## config.mk

```make
export PLATFORM = asap7
export DESIGN_NAME = object_bbox
export DESIGN_NICKNAME = d
export VERILOG_FILES = /design/src/rtl/object_bbox.sv
export SDC_FILE = /design/constraint.sdc
export NUM_CORES = 1
export LEC_CHECK = 0
export ABC_CLOCK_PERIOD_IN_PS = 450
export BUFFER_PORTS_ARGS = -buffer_cell BUFx2_ASAP7_75t_R
export CORE_AREA = 2.5 2.5 23.3 23.5
export CORNER = TC
export DETAILED_ROUTE_END_ITERATION = 8
export DIE_AREA = 0 0 25.8 26
export RECOVER_POWER = 25
export SETUP_SLACK_MARGIN = 40.0
export SLEW_MARGIN = 20
export SYNTH_ARGS = -nofsm -noshare
export SYNTH_HDL_FRONTEND = slang
export SYNTH_SLANG_ARGS = --single-unit
```

## constraint.sdc

```tcl
# times in ps, capacitances in fF
create_clock -name clk -period 450 [get_ports clk]
set_clock_uncertainty 15 [all_clocks]
set_input_delay 90 -clock clk [delete_from_list [all_inputs] [get_ports clk]]
set_output_delay 90 -clock clk [all_outputs]
set_load 1 [all_outputs]
```

## src/rtl/object_bbox.sv

```systemverilog
// object_bbox
//
// Purpose:
//   Takes the binary motion mask from the delta-frame stage, one pixel per
//   clock in raster order, and measures the moving object once per frame.
//   Isolated foreground specks are rejected by a horizontal run-length
//   qualifier. The block accumulates the bounding box, the qualified-pixel
//   count and the box centre. It publishes the result with a single-cycle
//   bbox_valid pulse two cycles after frame_end.
//
// Ports:
//   clk          clock
//   aresetn      asynchronous active-low reset
//   is_not_blank 1 = active-video pixel this cycle
//   x_pos        column of the current pixel
//   y_pos        row of the current pixel
//   pixel_in     mask pixel, nonzero = foreground
//   frame_end    single-cycle pulse in vertical blanking after the last pixel
//   bbox_valid   single-cycle pulse when the result outputs update
//   obj_found    qualified count of the last frame >= MIN_PIXELS
//   x_min/x_max/y_min/y_max  bounding box (0 when no object was found)
//   x_center/y_center        (min+max)>>1 (0 when no object was found)
//   fg_count     qualified-pixel count of the last frame (always reported)

module object_bbox #(
  parameter int INPUT_WIDTH = 10,
  parameter int DISP_WIDTH  = 11,
  parameter int RUN_LENGTH  = 4,
  parameter int MIN_PIXELS  = 64,
  parameter int COUNT_WIDTH = 20
) (
  input  logic                   clk,
  input  logic                   aresetn,
  input  logic                   is_not_blank,
  input  logic [DISP_WIDTH-1:0]  x_pos,
  input  logic [DISP_WIDTH-1:0]  y_pos,
  input  logic [INPUT_WIDTH-1:0] pixel_in,
  input  logic                   frame_end,
  output logic                   bbox_valid,
  output logic                   obj_found,
  output logic [DISP_WIDTH-1:0]  x_min,
  output logic [DISP_WIDTH-1:0]  x_max,
  output logic [DISP_WIDTH-1:0]  y_min,
  output logic [DISP_WIDTH-1:0]  y_max,
  output logic [DISP_WIDTH-1:0]  x_center,
  output logic [DISP_WIDTH-1:0]  y_center,
  output logic [COUNT_WIDTH-1:0] fg_count
);

  localparam logic [3:0]             RUN_MAX  = 4'(RUN_LENGTH);
  localparam logic [3:0]             RUN_QUAL = 4'(RUN_LENGTH - 1);
  localparam logic [DISP_WIDTH-1:0]  LEAD     = DISP_WIDTH'(RUN_LENGTH - 1);
  localparam logic [COUNT_WIDTH-1:0] MIN_CNT  = COUNT_WIDTH'(MIN_PIXELS);

  typedef enum logic [1:0] {
    S_IDLE,
    S_ACCUM,
    S_LATCH,
    S_OUTPUT
  } state_t;

  state_t state, next_state;

  logic                   fg;
  logic                   qual;
  logic [3:0]             run_cnt;
  logic [DISP_WIDTH-1:0]  left_x;

  logic                   acc_clear;
  logic                   acc_en;
  logic                   snap_load;
  logic                   out_load;

  logic [DISP_WIDTH-1:0]  acc_xmin, acc_xmax, acc_ymin, acc_ymax;
  logic [COUNT_WIDTH-1:0] acc_cnt;
  logic [DISP_WIDTH-1:0]  snap_xmin, snap_xmax, snap_ymin, snap_ymax;
  logic [COUNT_WIDTH-1:0] snap_cnt;

  logic [DISP_WIDTH:0]    x_sum, y_sum;
  logic                   snap_found;

  assign fg   = is_not_blank && (pixel_in != '0);
  // The run counter value is taken before this pixel's increment, so the
  // RUN_LENGTH-th consecutive foreground pixel is the first to qualify.
  assign qual = fg && (run_cnt >= RUN_QUAL);
  // A qualifying pixel implies RUN_LENGTH-1 foreground pixels to its left,
  // so the left edge of the box is pulled back to the start of the run.
  assign left_x = x_pos - LEAD;

  // Horizontal run counter: saturates at RUN_LENGTH, and any background or
  // blanking pixel clears it, so a run can never continue onto the next line.
  always_ff @(posedge clk or negedge aresetn) begin
    if (!aresetn) begin
      run_cnt <= '0;
    end else if (fg) begin
      if (run_cnt < RUN_MAX) run_cnt <= run_cnt + 4'd1;
    end else begin
      run_cnt <= '0;
    end
  end

  always_ff @(posedge clk or negedge aresetn) begin
    if (!aresetn) state <= S_IDLE;
    else          state <= next_state;
  end

  // Frame sequencing. IDLE throws away the partial frame seen after reset.
  // On frame_end in ACCUM the totals are snapshotted and the accumulators
  // restart in the same cycle, so the next frame is collected while LATCH
  // and OUTPUT publish the previous one. A qualified pixel that arrives
  // together with frame_end is dropped from both frames. frame_end seen in
  // LATCH/OUTPUT is ignored.
  always_comb begin
    next_state = state;
    acc_clear  = 1'b0;
    acc_en     = 1'b0;
    snap_load  = 1'b0;
    out_load   = 1'b0;
    case (state)
      S_IDLE: begin
        if (frame_end) begin
          acc_clear  = 1'b1;
          next_state = S_ACCUM;
        end
      end
      S_ACCUM: begin
        if (frame_end) begin
          snap_load  = 1'b1;
          acc_clear  = 1'b1;
          next_state = S_LATCH;
        end else begin
          acc_en = qual;
        end
      end
      S_LATCH: begin
        acc_en     = qual;
        out_load   = 1'b1;
        next_state = S_OUTPUT;
      end
      S_OUTPUT: begin
        acc_en     = qual;
        next_state = S_ACCUM;
      end
      default: next_state = S_IDLE;
    endcase
  end

  // Running extremes and count for the frame in progress. The clear values
  // (min = all ones, max = 0) let the first qualified pixel set every bound.
  always_ff @(posedge clk or negedge aresetn) begin
    if (!aresetn) begin
      acc_xmin <= '1;
      acc_xmax <= '0;
      acc_ymin <= '1;
      acc_ymax <= '0;
      acc_cnt  <= '0;
    end else if (acc_clear) begin
      acc_xmin <= '1;
      acc_xmax <= '0;
      acc_ymin <= '1;
      acc_ymax <= '0;
      acc_cnt  <= '0;
    end else if (acc_en) begin
      if (left_x < acc_xmin) acc_xmin <= left_x;
      if (x_pos > acc_xmax)  acc_xmax <= x_pos;
      if (y_pos < acc_ymin)  acc_ymin <= y_pos;
      if (y_pos > acc_ymax)  acc_ymax <= y_pos;
      if (acc_cnt != '1)     acc_cnt  <= acc_cnt + 1'b1;
    end
  end

  // Shadow copy of the finished frame. The accumulators are already busy
  // with the next frame while this copy is published.
  always_ff @(posedge clk or negedge aresetn) begin
    if (!aresetn) begin
      snap_xmin <= '0;
      snap_xmax <= '0;
      snap_ymin <= '0;
      snap_ymax <= '0;
      snap_cnt  <= '0;
    end else if (snap_load) begin
      snap_xmin <= acc_xmin;
      snap_xmax <= acc_xmax;
      snap_ymin <= acc_ymin;
      snap_ymax <= acc_ymax;
      snap_cnt  <= acc_cnt;
    end
  end

  // Centres use one extra bit so min+max cannot overflow before the halving.
  assign x_sum      = {1'b0, snap_xmin} + {1'b0, snap_xmax};
  assign y_sum      = {1'b0, snap_ymin} + {1'b0, snap_ymax};
  assign snap_found = (snap_cnt >= MIN_CNT);

  // The result registers load at the end of LATCH. bbox_valid is therefore
  // high during OUTPUT, two cycles after frame_end, together with the new
  // values. Coordinates are forced to 0 when no object qualified, but the
  // true count is always reported.
  always_ff @(posedge clk or negedge aresetn) begin
    if (!aresetn) begin
      bbox_valid <= 1'b0;
      obj_found  <= 1'b0;
      x_min      <= '0;
      x_max      <= '0;
      y_min      <= '0;
      y_max      <= '0;
      x_center   <= '0;
      y_center   <= '0;
      fg_count   <= '0;
    end else begin
      bbox_valid <= out_load;
      if (out_load) begin
        obj_found <= snap_found;
        fg_count  <= snap_cnt;
        if (snap_found) begin
          x_min    <= snap_xmin;
          x_max    <= snap_xmax;
          y_min    <= snap_ymin;
          y_max    <= snap_ymax;
          x_center <= DISP_WIDTH'(x_sum >> 1);
          y_center <= DISP_WIDTH'(y_sum >> 1);
        end else begin
          x_min    <= '0;
          x_max    <= '0;
          y_min    <= '0;
          y_max    <= '0;
          x_center <= '0;
          y_center <= '0;
        end
      end
    end
  end

endmodule

```

======== Word level (Yosys, flattened, before mapping) ========
Cells that the tools add are included.
storage, ports and cells
  flip-flop bits (word level) ............. 222
  input port bits ......................... 36
  output and inout port bits .............. 88
  word-level logic and storage cells ...... 90
operators by class
  $add $sub $neg .......................... 5
  magnitude comparators ................... 7
  eq/ne operators ......................... 7
  multiplexer cells ....................... 32
  reductions and logical operators ........ 18
operator list
  operator                 count
  $mux W11                 18
  $mux W20                 3
  $add A11 B11 Y12         2
  $gt A11 B11 Y1           2
  $lt A11 B11 Y1           2
  $add A20 B1 Y20 const B  1
  $ge A20 B7 Y1 const B    1
  $ne A20 B20 Y1 const B   1
  $reduce_and A2 Y1        6
  $reduce_bool A2 Y1       6
  $sub A11 B2 Y11 const B  1
  $reduce_bool A10 Y1      1
  $mux W4                  2
  $pmux W2 S4              1
  $mux W1                  5
  $add A4 B1 Y4 const B    1
  $eq A2 B2 Y1 const B     2
  $ge A4 B2 Y1 const B     1
  $lt A4 B3 Y1 const B     1
  $mux W2                  2
  $ne A2 B2 Y1 const B     2
  $reduce_or A2 Y1         2
  $eq A2 B1 Y1 const B     1
  $logic_and A1 B1 Y1      2
  3 further kinds          3

======== Depth between registers and ports, before layout ========
Gate-level depths: netlist (run 1).
  word-level depth ........................ 7
  gate-level depth with buffers ........... 13

======== Least setup slack after synthesis (run 1) ========
OpenSTA, ideal clock, no wires.
  kind .................................... flip-flop to flip-flop
  start point ............................. register snap_ymax[1]
  end point ............................... register y_center[9]
  library setup time ...................... 27.1 ps
  arrival ................................. 429.0 ps
  setup slack ............................. -21.2 ps
  stages on the path, launching flop included .. 14
  buffers on the path ..................... 0
  period minus slack after synthesis ...... 471.2 ps
  path through ............................ DFFASRHQNx1 OA22x2 AO21x1 MAJx2 INVx1 FAx1 MAJx2 MAJx2 MAJx2 MAJx2 MAJx2 MAJx2 XNOR2x2 OAI22x1
on the way
  word-level cells in the longest chain between the ends .. 2
RTL lines
  element                 RTL line  text
  start, declared         76        logic [DISP_WIDTH-1:0] snap_xmin, snap_xmax, snap_ymin, snap_ymax;
  start signal, assigned  185       snap_ymax <= acc_ymax;
  $add A11 B11 Y12        192       assign y_sum = {1'b0, snap_ymin} + {1'b0, snap_ymax};
  $mux W11                215       if (snap_found) begin
  end signal, assigned    221       y_center <= DISP_WIDTH'(y_sum >> 1);
  end, declared           46        output logic [DISP_WIDTH-1:0] y_center,
Every way passes these cells.
A chain may end at the register's enable or synchronous reset.

======== Worst setup path after layout (run 1) ========
  start point ............................. register snap_xmin[1]
  end point ............................... register x_center[9]
on the way
  word-level cells in the longest chain between the ends .. 2
RTL lines
  element                 RTL line  text
  start, declared         76
  start signal, assigned  182       snap_xmin <= acc_xmin;
  $add A11 B11 Y12        191       assign x_sum = {1'b0, snap_xmin} + {1'b0, snap_xmax};
  $mux W11                215
  end signal, assigned    220       x_center <= DISP_WIDTH'(x_sum >> 1);
  end, declared           45        output logic [DISP_WIDTH-1:0] x_center,
Every way passes these cells.

==> impl_metrics.ini, run 1 <==
[status]
status = completed

[detailed_routing]
viasPerCell = 6.83
drtAntennaViolNets = 0
firstDrtPassIters = 4
wl_m4_um = 286
drc_errors = 0
wl_m3_um = 1620
drtIter0Drc = 300
vias = 11043
wl_per_cell_um = 2.14
drt-total-wl_um = 3460
wl_m2_um = 1430

[synthesis]
synth_top_cell_by_area = DFFASRHQNx1
synth_top_cell_area_share_pct = 49.1
synth_flop_cell = DFFASRHQNx1
synth_area_um2 = 171
synth_cell_types = 43
yosys-top-cells-area = DFFASRHQNx1 49%, OAI22x1 5.5%, AOI21x1 4.7%
synth_area_per_cell_um2 = 0.161
synth-seq-area-share_pct = 49.1
yosysWarnings = 1
synth_seq_cells = 222
syn_inst = 1064
async_flop_share_pct = 100

[sta]
whs_ps = 7.89
period_needed_ps = 429
worst_pin_slew_ps = 257
fmax_mhz = 2330
grt_setup_unrepaired = yes
hold_violations = 0
maxSlewViolCount = 0
relSlewSlack_pct = 19.6
setup_violations = 0
finalCritPeriodShare_pct = 95.4

[min_path]
hold_depth = 2
hp-class = primary input to flip-flop
min_to = acc_ymin[1]$_DFFE_PN1P_
worstHoldStart = y_pos[1]

[setup_path]
path_common_cell = MAJx2
path_cells = OA22x2 -> AO21x1 -> MAJx2 -> INVx2 -> FAx1 -> MAJx2 -> MAJx2 -> MAJx2 -> MAJx2 -> MAJx2 -> MAJx2 -> XNOR2x2 -> OAI22x1
r2r_end = x_center[9]$_DFFE_PN0P_
cp_slowest_cell = DFFASRHQNx1
critPathLaunchType = flip-flop
path_max_fanout = 2
max_stage_delay_ps = 61
critPathRequiredTime_ps = 514
crit_arrival_ps = 493
ff2ff_path_depth = 13
crit_path_end_kind = flip-flop
r2r_slack_ps = 21
crit_type = flip-flop to flip-flop
timing.rr.start = snap_xmin[1]$_DFFE_PN0P_

[placed_design]
dp.cells = 1536
portBuffers = 123
dp_hpwl_um = 2550
gp_congestion = 0.540

[global_route]
grt_usage_pct = 6.06
grt_pass1_wl_um = 5420
grt.overflow.total = 0
grt_max_degree = 62
first_global_vias = 9949

[clock_network]
clock-sinks = 222
clk-insertion-delay-late_ps = 103
post_cts_resized = 0
ctsLongestPathBuffers = 3
htree_num_levels = 1
cts_tree = done
cts_root_buf = BUFx4
clk_pin_slew_worst_paths_ps = 16
cts_made_buffers = 28

[cells_and_area]
final_cell_mix = 222 x DFFASRHQNx1, 222 x TIEHIx1, 140 x BUFx2
drive_above_1_share_pct = 37.4
diodes = 0
syn_to_final_growth_pct = 19.1
finalCoreUtilization_pct = 47.3
fin_cells = 1617
nNetsFinal = 1482

[floorplanning]
chipWidth_um = 25.8
rows = 77
die_h_um = 26
core_area_um2 = 431
io_pins = 124
dieArea_um2 = 671
start_util_pct = 39.7

[pwr]
p_leak_nw = 144
power.density_mw_per_mm2 = 13800
ir_drop_uv = 4660

[run]
maxCapViolations = 0
[how the worst max path moves through the flow]
stage / start / endpoint / slack, ps / cells after the start
finish: snap_xmin[1]$_DFFE_PN0P_ / x_center[9]$_DFFE_PN0P_ / 21 / 13
global route: snap_xmin[1]$_DFFE_PN0P_ / x_center[9]$_DFFE_PN0P_ / 10 / 13
CTS: snap_ymax[1]$_DFFE_PN0P_ / y_center[9]$_DFFE_PN0P_ / 22 / 13
detailed placement: x_pos[0] / acc_xmin[2]$_DFFE_PN1P_ / 9 / 9
global placement: x_pos[0] / acc_xmin[2]$_DFFE_PN1P_ / 11 / 9
floorplan: snap_ymin[1]$_DFFE_PN0P_ / y_center[9]$_DFFE_PN0P_ / -4 / 13
[synthesized netlist by cell type (13+ instances only)]
library cell,count
AND2x2,82
AO21x1,21
OR2x2,20
NAND2x1,64
AOI21x1,69
MAJx2,25
BUFx2,78
OR3x1,13
XNOR2x2,41
INVx1,112
OAI22x1,65
AO221x1,23
XOR2x2,26
NOR2x1,18
AND3x1,21
DFFASRHQNx1,222
OA211x2,33
OA21x2,37
[cell families (layout without fill, tap and decap cells)]
group                    after synthesis  in the layout  synth area share, %
other                                  1            222               0.0255
AO/OA/AOI/OAI                        291            291                 21.6
buffers and inverters                195            373                 6.54
adder cells (fa/ha/maj)               29             29                 2.39
flip-flops                           222            222                 49.1
AND/OR/NAND/NOR                      250            250                 13.2
XOR/XNOR                              76             76                 7.19
[routing by layer]
| layer | global-route usage, % | part of all wire [%] | vias to the layer above |
|---|---|---|---|
| M1 | - | - | 4135 |
| M2 | 14.6 | 41 | 6365 |
| M3 | 11.4 | 47 | 437 |
| M4 | 2.04 | 8.3 | 106 |
| M5 | 1.63 | 3.6 | 0 |
| M6 | 0 | 0 | 0 |
| M7 | 0 | 0 | - |
[power by group]
group	total (W)	internal (W)	leakage [nW]	switching (W)
Sequential	0.00109	0.000857	38.9	0.000237
Combinational	0.00116	0.000619	94.0	0.000539
Clock	0.000555	0.000338	11.1	0.000217
Total	0.00281	0.00181	144	0.000993
[cell type report]
cell class | count | area, µm²
clock buffer | 47 | 7.87
tie | 222 | 9.71
clock inverter | 4 | 0.321
inverter | 112 | 4.97
timing repair buffer | 210 | 16.6
tap | 154 | 4.49
sequential | 222 | 84.2
multi-input combinational | 646 | 75.9
fill | 2212 | 227
[state kept, by name (all words and copies together), names as in the netlist]
signal	cells
acc_xmin	11
acc_ymin	11
run_cnt	4
acc_cnt	20
y_min	11
acc_xmax	11
state	2
bbox_valid	1
x_center	11
y_max	11
snap_xmin	11
snap_ymin	11
obj_found	1
snap_ymax	11
snap_xmax	11
x_max	11
acc_ymax	11
snap_cnt	20
x_min	11
y_center	11
fg_count	20
[through the flow]
stage	instance area (µm²)	power (W)	TNS, ps	worst slack, ps
6_report	204	0.00281	0	20.7
4_1_cts	203	0.00283	0	21.9
3_3_place_gp	194	0.00225	0	10.8
2_1_floorplan	181	0.00199	-6.27	-3.64
3_5_place_dp	194	0.00226	0	8.74
5_1_grt	204	0.00293	0	10.3
[timing repair]
item / 4_1_cts / 5_1_grt
pin swaps: 4 / 2
hold endpoints to repair: 48 / 3
endpoints found under the setup margin: 12 / 7
hold buffers: 7 / 3
gates cloned: 0 / 0
setup buffers: 9 / 11
[worst max-delay path: cells and delay by family, from the launching register on]
family | cells | cell delay, ps
AOI/OAI and AO/OA | 3 | 69
xor gates and xnor gates | 1 | 27
adders and majority gates | 8 | 223
buffers and inverters | 1 | 10
DFF | 1 | 61
Note: power is estimated with default switching activity, not from simulation.
==> run 2, diff against run 1 <==
--- a/config.mk
+++ b/config.mk
@@ -11,6 +11,7 @@
 export CORNER = TC
 export DETAILED_ROUTE_END_ITERATION = 8
 export DIE_AREA = 0 0 25.8 26
+export PLACE_DENSITY = 0.62
 export RECOVER_POWER = 25
 export SETUP_SLACK_MARGIN = 40.0
 export SLEW_MARGIN = 20
==> run 2 against run 1 <==
  * Wire length is 0.49% lower
  * Highest routed layer unchanged
  * Sequential share of layout area is 0.094 points higher
  * Final area is 0.23% lower
  * Sequential cell count stayed put
  * Combinational power hardly changed
  * Sequential power hardly changed
  * Cell count is 0.25% lower
  * Via count hardly changed
  * Non-clock buffer count is 3 lower
  * Critical endpoint unchanged
  * Die area stayed put
==> impl_metrics.ini, run 2 (synthesized netlist as in run 1, its figures left out) <==
[clock_network]
ctsLongestPathBuffers = 3
clock-sinks = 222
post_cts_resized = 0
clk-insertion-delay-late_ps = 104
cts_tree = done
cts_made_buffers = 28
cts_root_buf = BUFx4
htree_num_levels = 1
clk_pin_slew_worst_paths_ps = 16

[pwr]
p_leak_nw = 143
power.density_mw_per_mm2 = 13700
ir_drop_uv = 4580
total_power_w = 0.00278

[cells_and_area]
diodes = 0
drive_above_1_share_pct = 37.2
reg_top3 = acc_cnt (20), fg_count (20), snap_cnt (20)
nNetsFinal = 1479
final_cell_mix = 222 x DFFASRHQNx1, 222 x TIEHIx1, 145 x BUFx2
postLayoutCellArea_um2 = 204
syn_to_final_growth_pct = 18.9

[min_path]
min_to = acc_ymin[4]$_DFFE_PN1P_
worstHoldStart = y_pos[4]
hold_depth = 2
hp-class = primary input to flip-flop

[sta]
fmax_mhz = 2340
setup_violations = 0
finalCritPeriodShare_pct = 95.0
relSlewSlack_pct = 19.2
hold_violations = 0
period_needed_ps = 428
grt_setup_unrepaired = yes
worst_pin_slew_ps = 259
maxSlewViolCount = 0
worst_slack_ps = 22.3

[floorplanning]
dieArea_um2 = 671
core_area_um2 = 431
io_pins = 124
rows = 77
start_util_pct = 39.7
die_h_um = 26
chipWidth_um = 25.8

[global_route]
grt.overflow.total = 0
grt_use_m4_pct = 2.00
grt_usage_pct = 6.07
gr-usage-m2_pct = 14.6
grt_max_degree = 105
busiest_layer = M2
m3_usage_pct = 11.5
grt_pass1_wl_um = 5430
first_global_vias = 9936

[setup_path]
timing.rr.start = snap_xmin[0]$_DFFE_PN0P_
ff2ff_path_depth = 13
crit_type = flip-flop to flip-flop
crit_arrival_ps = 488
r2r_end = x_center[9]$_DFFE_PN0P_
r2r_slack_ps = 22
path_max_fanout = 2
critPathRequiredTime_ps = 511
crit_path_end_kind = flip-flop
critPathLaunchType = flip-flop

[detailed_routing]
firstDrtPassIters = 5
viasPerCell = 6.85
vias = 11053
wl_per_cell_um = 2.13
drtAntennaViolNets = 0
drc_errors = 0
drtIter0Drc = 204
drt-total-wl_um = 3440

[placed_design]
dp_hpwl_um = 2540
portBuffers = 123
placed_area_um2 = 193
place_ws_ps = -0.174
gp_congestion = 0.546

[run]
maxCapViolations = 0

[status]
status = completed
-- run 2: changes by cell type in the layout (fill, tap and decap cells not counted), sizes merged --
cell / previous run / this run
BUF: 257 / 254
INV: 116 / 115
-- run 2: report_power, final --
part / total (W) / switching (W) / internal [W]
Clock: 0.000529 / 0.000211 / 0.000317
Combinational: 0.00116 / 0.000540 / 0.000617
Sequential: 0.00110 / 0.000238 / 0.000857
Total: 0.00278 / 0.000989 / 0.00179
-- run 2: what timing repair did --
item | 4_1_cts | 5_1_grt
endpoints found under the hold margin | 27 | 26
endpoints found under the setup margin | 7 | 4
hold buffers | 3 | 7
setup buffers | 9 | 10
pin swaps | 4 | 3
-- run 2: critical path, stage by stage (launching register included) --
cell and delay, ps:
DFFASRHQNx1 61, OA22x2 31, AO21x1 23, MAJx2 27
INVx2 10, FAx1 21, MAJx2 33, MAJx2 28
MAJx2 28, MAJx2 30, MAJx2 27, MAJx2 28
XNOR2x2 27, OAI22x1 13
-- run 2: worst max-delay path by stage --
stage | from | to | slack, ps | cells past startpoint
finish | snap_xmin[0]$_DFFE_PN0P_ | x_center[9]$_DFFE_PN0P_ | 22 | 13
global route | snap_xmax[0]$_DFFE_PN0P_ | x_center[9]$_DFFE_PN0P_ | 13 | 13
CTS | snap_xmax[1]$_DFFE_PN0P_ | x_center[9]$_DFFE_PN0P_ | 23 | 13
detailed placement | x_pos[1] | acc_xmin[0]$_DFFE_PN1P_ | -0.2 | 9
global placement | x_pos[1] | acc_xmin[0]$_DFFE_PN1P_ | 4 | 9
floorplan | snap_ymin[1]$_DFFE_PN0P_ | y_center[9]$_DFFE_PN0P_ | -4 | 13
-- run 2: final cells by class --
cell class	count	area (µm²)
fill	2210	227
inverter	112	4.97
timing repair buffer	207	16.6
tie	222	9.71
clock inverter	3	0.219
tap	154	4.49
sequential	222	84.2
clock buffer	47	7.51
multi-input combinational	646	75.9
-- run 2: per-stage QoR --
step                utilization (%)  hold slack, ps  cells  setup TNS, ps
floorplan                         -            40.0   1285          -6.27
global placement               44.9            42.0   1532              0
detailed placement             44.9            42.1   1532         -0.336
CTS                            46.9           0.107   1594              0
global route                   47.2           0.829   1613              0
finish                         47.2            9.51   1613              0
-- run 2: layer usage --
layer  part of all wire [%]  routed length [µm]
M2                       42                1430
M3                       47                1610
M4                      8.2                 283
M5                      3.6                 123
M6                        0                   0
M7                        0                   0
==> run 3, diff against run 2 <==
--- a/config.mk
+++ b/config.mk
@@ -12,7 +12,7 @@
 export DETAILED_ROUTE_END_ITERATION = 8
 export DIE_AREA = 0 0 25.8 26
 export PLACE_DENSITY = 0.62
-export RECOVER_POWER = 25
+export RECOVER_POWER = 50
 export SETUP_SLACK_MARGIN = 40.0
 export SLEW_MARGIN = 20
 export SYNTH_ARGS = -nofsm -noshare
==> run 3 against run 2 <==
  * Global-route usage did not move
  * Final area barely moved
  * Sequential cell count unchanged
  * Critical path depth did not move
  * Worst hold slack about the same
  * Combinational power hardly changed
  * Via count barely moved
  * Core utilization barely moved
  * Sequential power about the same
  * Power is essentially flat
  * Cell count unchanged
  * Critical endpoint unchanged
==> impl_metrics.ini, run 3 (synthesized netlist as in run 1, its figures left out) <==
[sta]
setup_violations = 0
whs_ps = 9.50
worst_pin_slew_ps = 258
grt_setup_unrepaired = yes
period_needed_ps = 430
fmax_mhz = 2330
finalCritPeriodShare_pct = 95.4
relSlewSlack_pct = 19.2
maxSlewViolCount = 0
hold_violations = 0

[cells_and_area]
nNetsFinal = 1479
reg_top3 = acc_cnt (20), fg_count (20), snap_cnt (20)
final_cell_mix = 222 x DFFASRHQNx1, 222 x TIEHIx1, 148 x BUFx2
drive_above_1_share_pct = 37.2
nFillCells = 2214
syn_to_final_growth_pct = 18.8
postLayoutCellArea_um2 = 204
diodes = 0

[clock_network]
clk-insertion-delay-late_ps = 104
clk_pin_slew_worst_paths_ps = 16
post_cts_resized = 0
ctsLongestPathBuffers = 3
cts_made_buffers = 28
cts_root_buf = BUFx4
clock-sinks = 222
htree_num_levels = 1
cts_tree = done

[pwr]
sw_frac_of_total_pct = 35.5
netSwitchingPower_w = 0.000989
power.density_mw_per_mm2 = 13700
p_leak_nw = 143
internal_power_w = 0.00179
combPwrFrac_pct = 41.6
seq_power_share_pct = 39.4
clockPowerShare_pct = 19.0
ir_drop_uv = 4580

[setup_path]
path_depth = 13
startpoint = snap_xmin[0]$_DFFE_PN0P_
cp_top_family = adder cells
r2r_slack_ps = 20
crit_type = flip-flop to flip-flop
crit_buf_inv = 1
critPathLaunchType = flip-flop
ff2ff_path_depth = 13
path_cells = OA22x2 -> AO21x1 -> MAJx2 -> INVx2 -> FAx1 -> MAJx2 -> MAJx2 -> MAJx2 -> MAJx2 -> MAJx2 -> MAJx2 -> XNOR2x2 -> OAI22x1
endpoint = x_center[9]$_DFFE_PN0P_
path_max_fanout = 2
crit_arrival_ps = 488
critPathRequiredTime_ps = 509
r2r_end = x_center[9]$_DFFE_PN0P_
timing.rr.start = snap_xmin[0]$_DFFE_PN0P_
cp_slowest_cell = DFFASRHQNx1
path_common_cell = MAJx2
max_stage_delay_ps = 61
crit_path_end_kind = flip-flop

[detailed_routing]
drc_errors = 0
drtAntennaViolNets = 0
drtIter0Drc = 204
drt-total-wl_um = 3440
wl_per_cell_um = 2.13
firstDrtPassIters = 5
vias = 11056
viasPerCell = 6.85

[min_path]
hp-class = primary input to flip-flop

[global_route]
grt_pass1_wl_um = 5430
grt.overflow.total = 0
grt_max_degree = 105
first_global_vias = 9936
grt_usage_pct = 6.07

[floorplanning]
core_area_um2 = 431
chipWidth_um = 25.8
dieArea_um2 = 671
start_util_pct = 39.7
die_h_um = 26
io_pins = 124
rows = 77

[placed_design]
dp_hpwl_um = 2540
portBuffers = 123
placed_area_um2 = 193
gp_congestion = 0.546

[run]
maxCapViolations = 0

[status]
status = completed
## run 3: worst min-delay path by stage
stage                                 start                      end  slack (ps)  depth (start not counted)
detailed placement     x_min[2]$_DFFE_PN0P_     x_min[2]$_DFFE_PN0P_          42                          1
floorplan           x_center[4]$_DFFE_PN0P_  x_center[4]$_DFFE_PN0P_          40                          1
global route                       y_pos[4]  acc_ymin[4]$_DFFE_PN1P_         0.8                          2
finish                             y_pos[4]  acc_ymin[4]$_DFFE_PN1P_          10                          2
global placement       x_min[3]$_DFFE_PN0P_     x_min[3]$_DFFE_PN0P_          42                          1
CTS                                y_pos[3]  acc_ymin[3]$_DFFE_PN1P_         0.1                          2
## run 3: metal layers
layer,routed length (µm),part of all wire (%),vias up,GRT usage (%)
M5,123,3.6,0,1.64
M4,283,8.2,105,2.00
M3,1610,47,483,11.5
M1,-,-,4126,-
M6,0,0,0,0
M7,0,0,-,0
M2,1430,42,6342,14.6
## run 3: what timing repair did
action                                 4_1_cts  5_1_grt
setup endpoints to repair                    7        4
setup buffers                                9       10
gates cloned                                 0        0
pin swaps                                    4        3
endpoints found under the hold margin       27       26
hold buffers                                 3        7
## run 3: power by group through the flow
stage | clock (W) | sequential [W] | combinational (W)
6_report | 0.000529 | 0.00110 | 0.00116
5_1_grt | 0.000557 | 0.00112 | 0.00123
4_1_cts | 0.000538 | 0.00110 | 0.00117
3_5_place_dp | 0 | 0.00111 | 0.00115
3_3_place_gp | 0 | 0.00111 | 0.00114
2_1_floorplan | 0 | 0.00103 | 0.000958
## run 3: worst reg2reg max path, stage delays in order (launching register included)
cell	delay, ps
DFFASRHQNx1	61
OA22x2	31
AO21x1	23
MAJx2	27
INVx2	10
FAx1	21
MAJx2	33
MAJx2	28
MAJx2	28
MAJx2	30
MAJx2	27
MAJx2	28
XNOR2x2	27
OAI22x1	14
## run 3: final cells by class
type	count	area [µm²]	share of cell area, %
sequential	222	84.2	41.3
inverter	112	4.94	2.43
tap	154	4.49	2.21
multi-input combinational	646	75.9	37.3
clock inverter	3	0.219	0.107
timing repair buffer	207	16.6	8.15
tie	222	9.71	4.77
clock buffer	47	7.51	3.69
## run 3: through the flow
step | cells | setup WS [ps] | util (%) | power [W] | TNS [ps]
floorplan | 1285 | -3.64 | - | 0.00199 | -6.27
global placement | 1532 | 3.72 | 44.9 | 0.00225 | 0
detailed placement | 1532 | -0.174 | 44.9 | 0.00226 | -0.336
CTS | 1594 | 22.9 | 46.9 | 0.00280 | 0
global route | 1613 | 11.5 | 47.2 | 0.00290 | 0
finish | 1613 | 20.5 | 47.2 | 0.00278 | 0
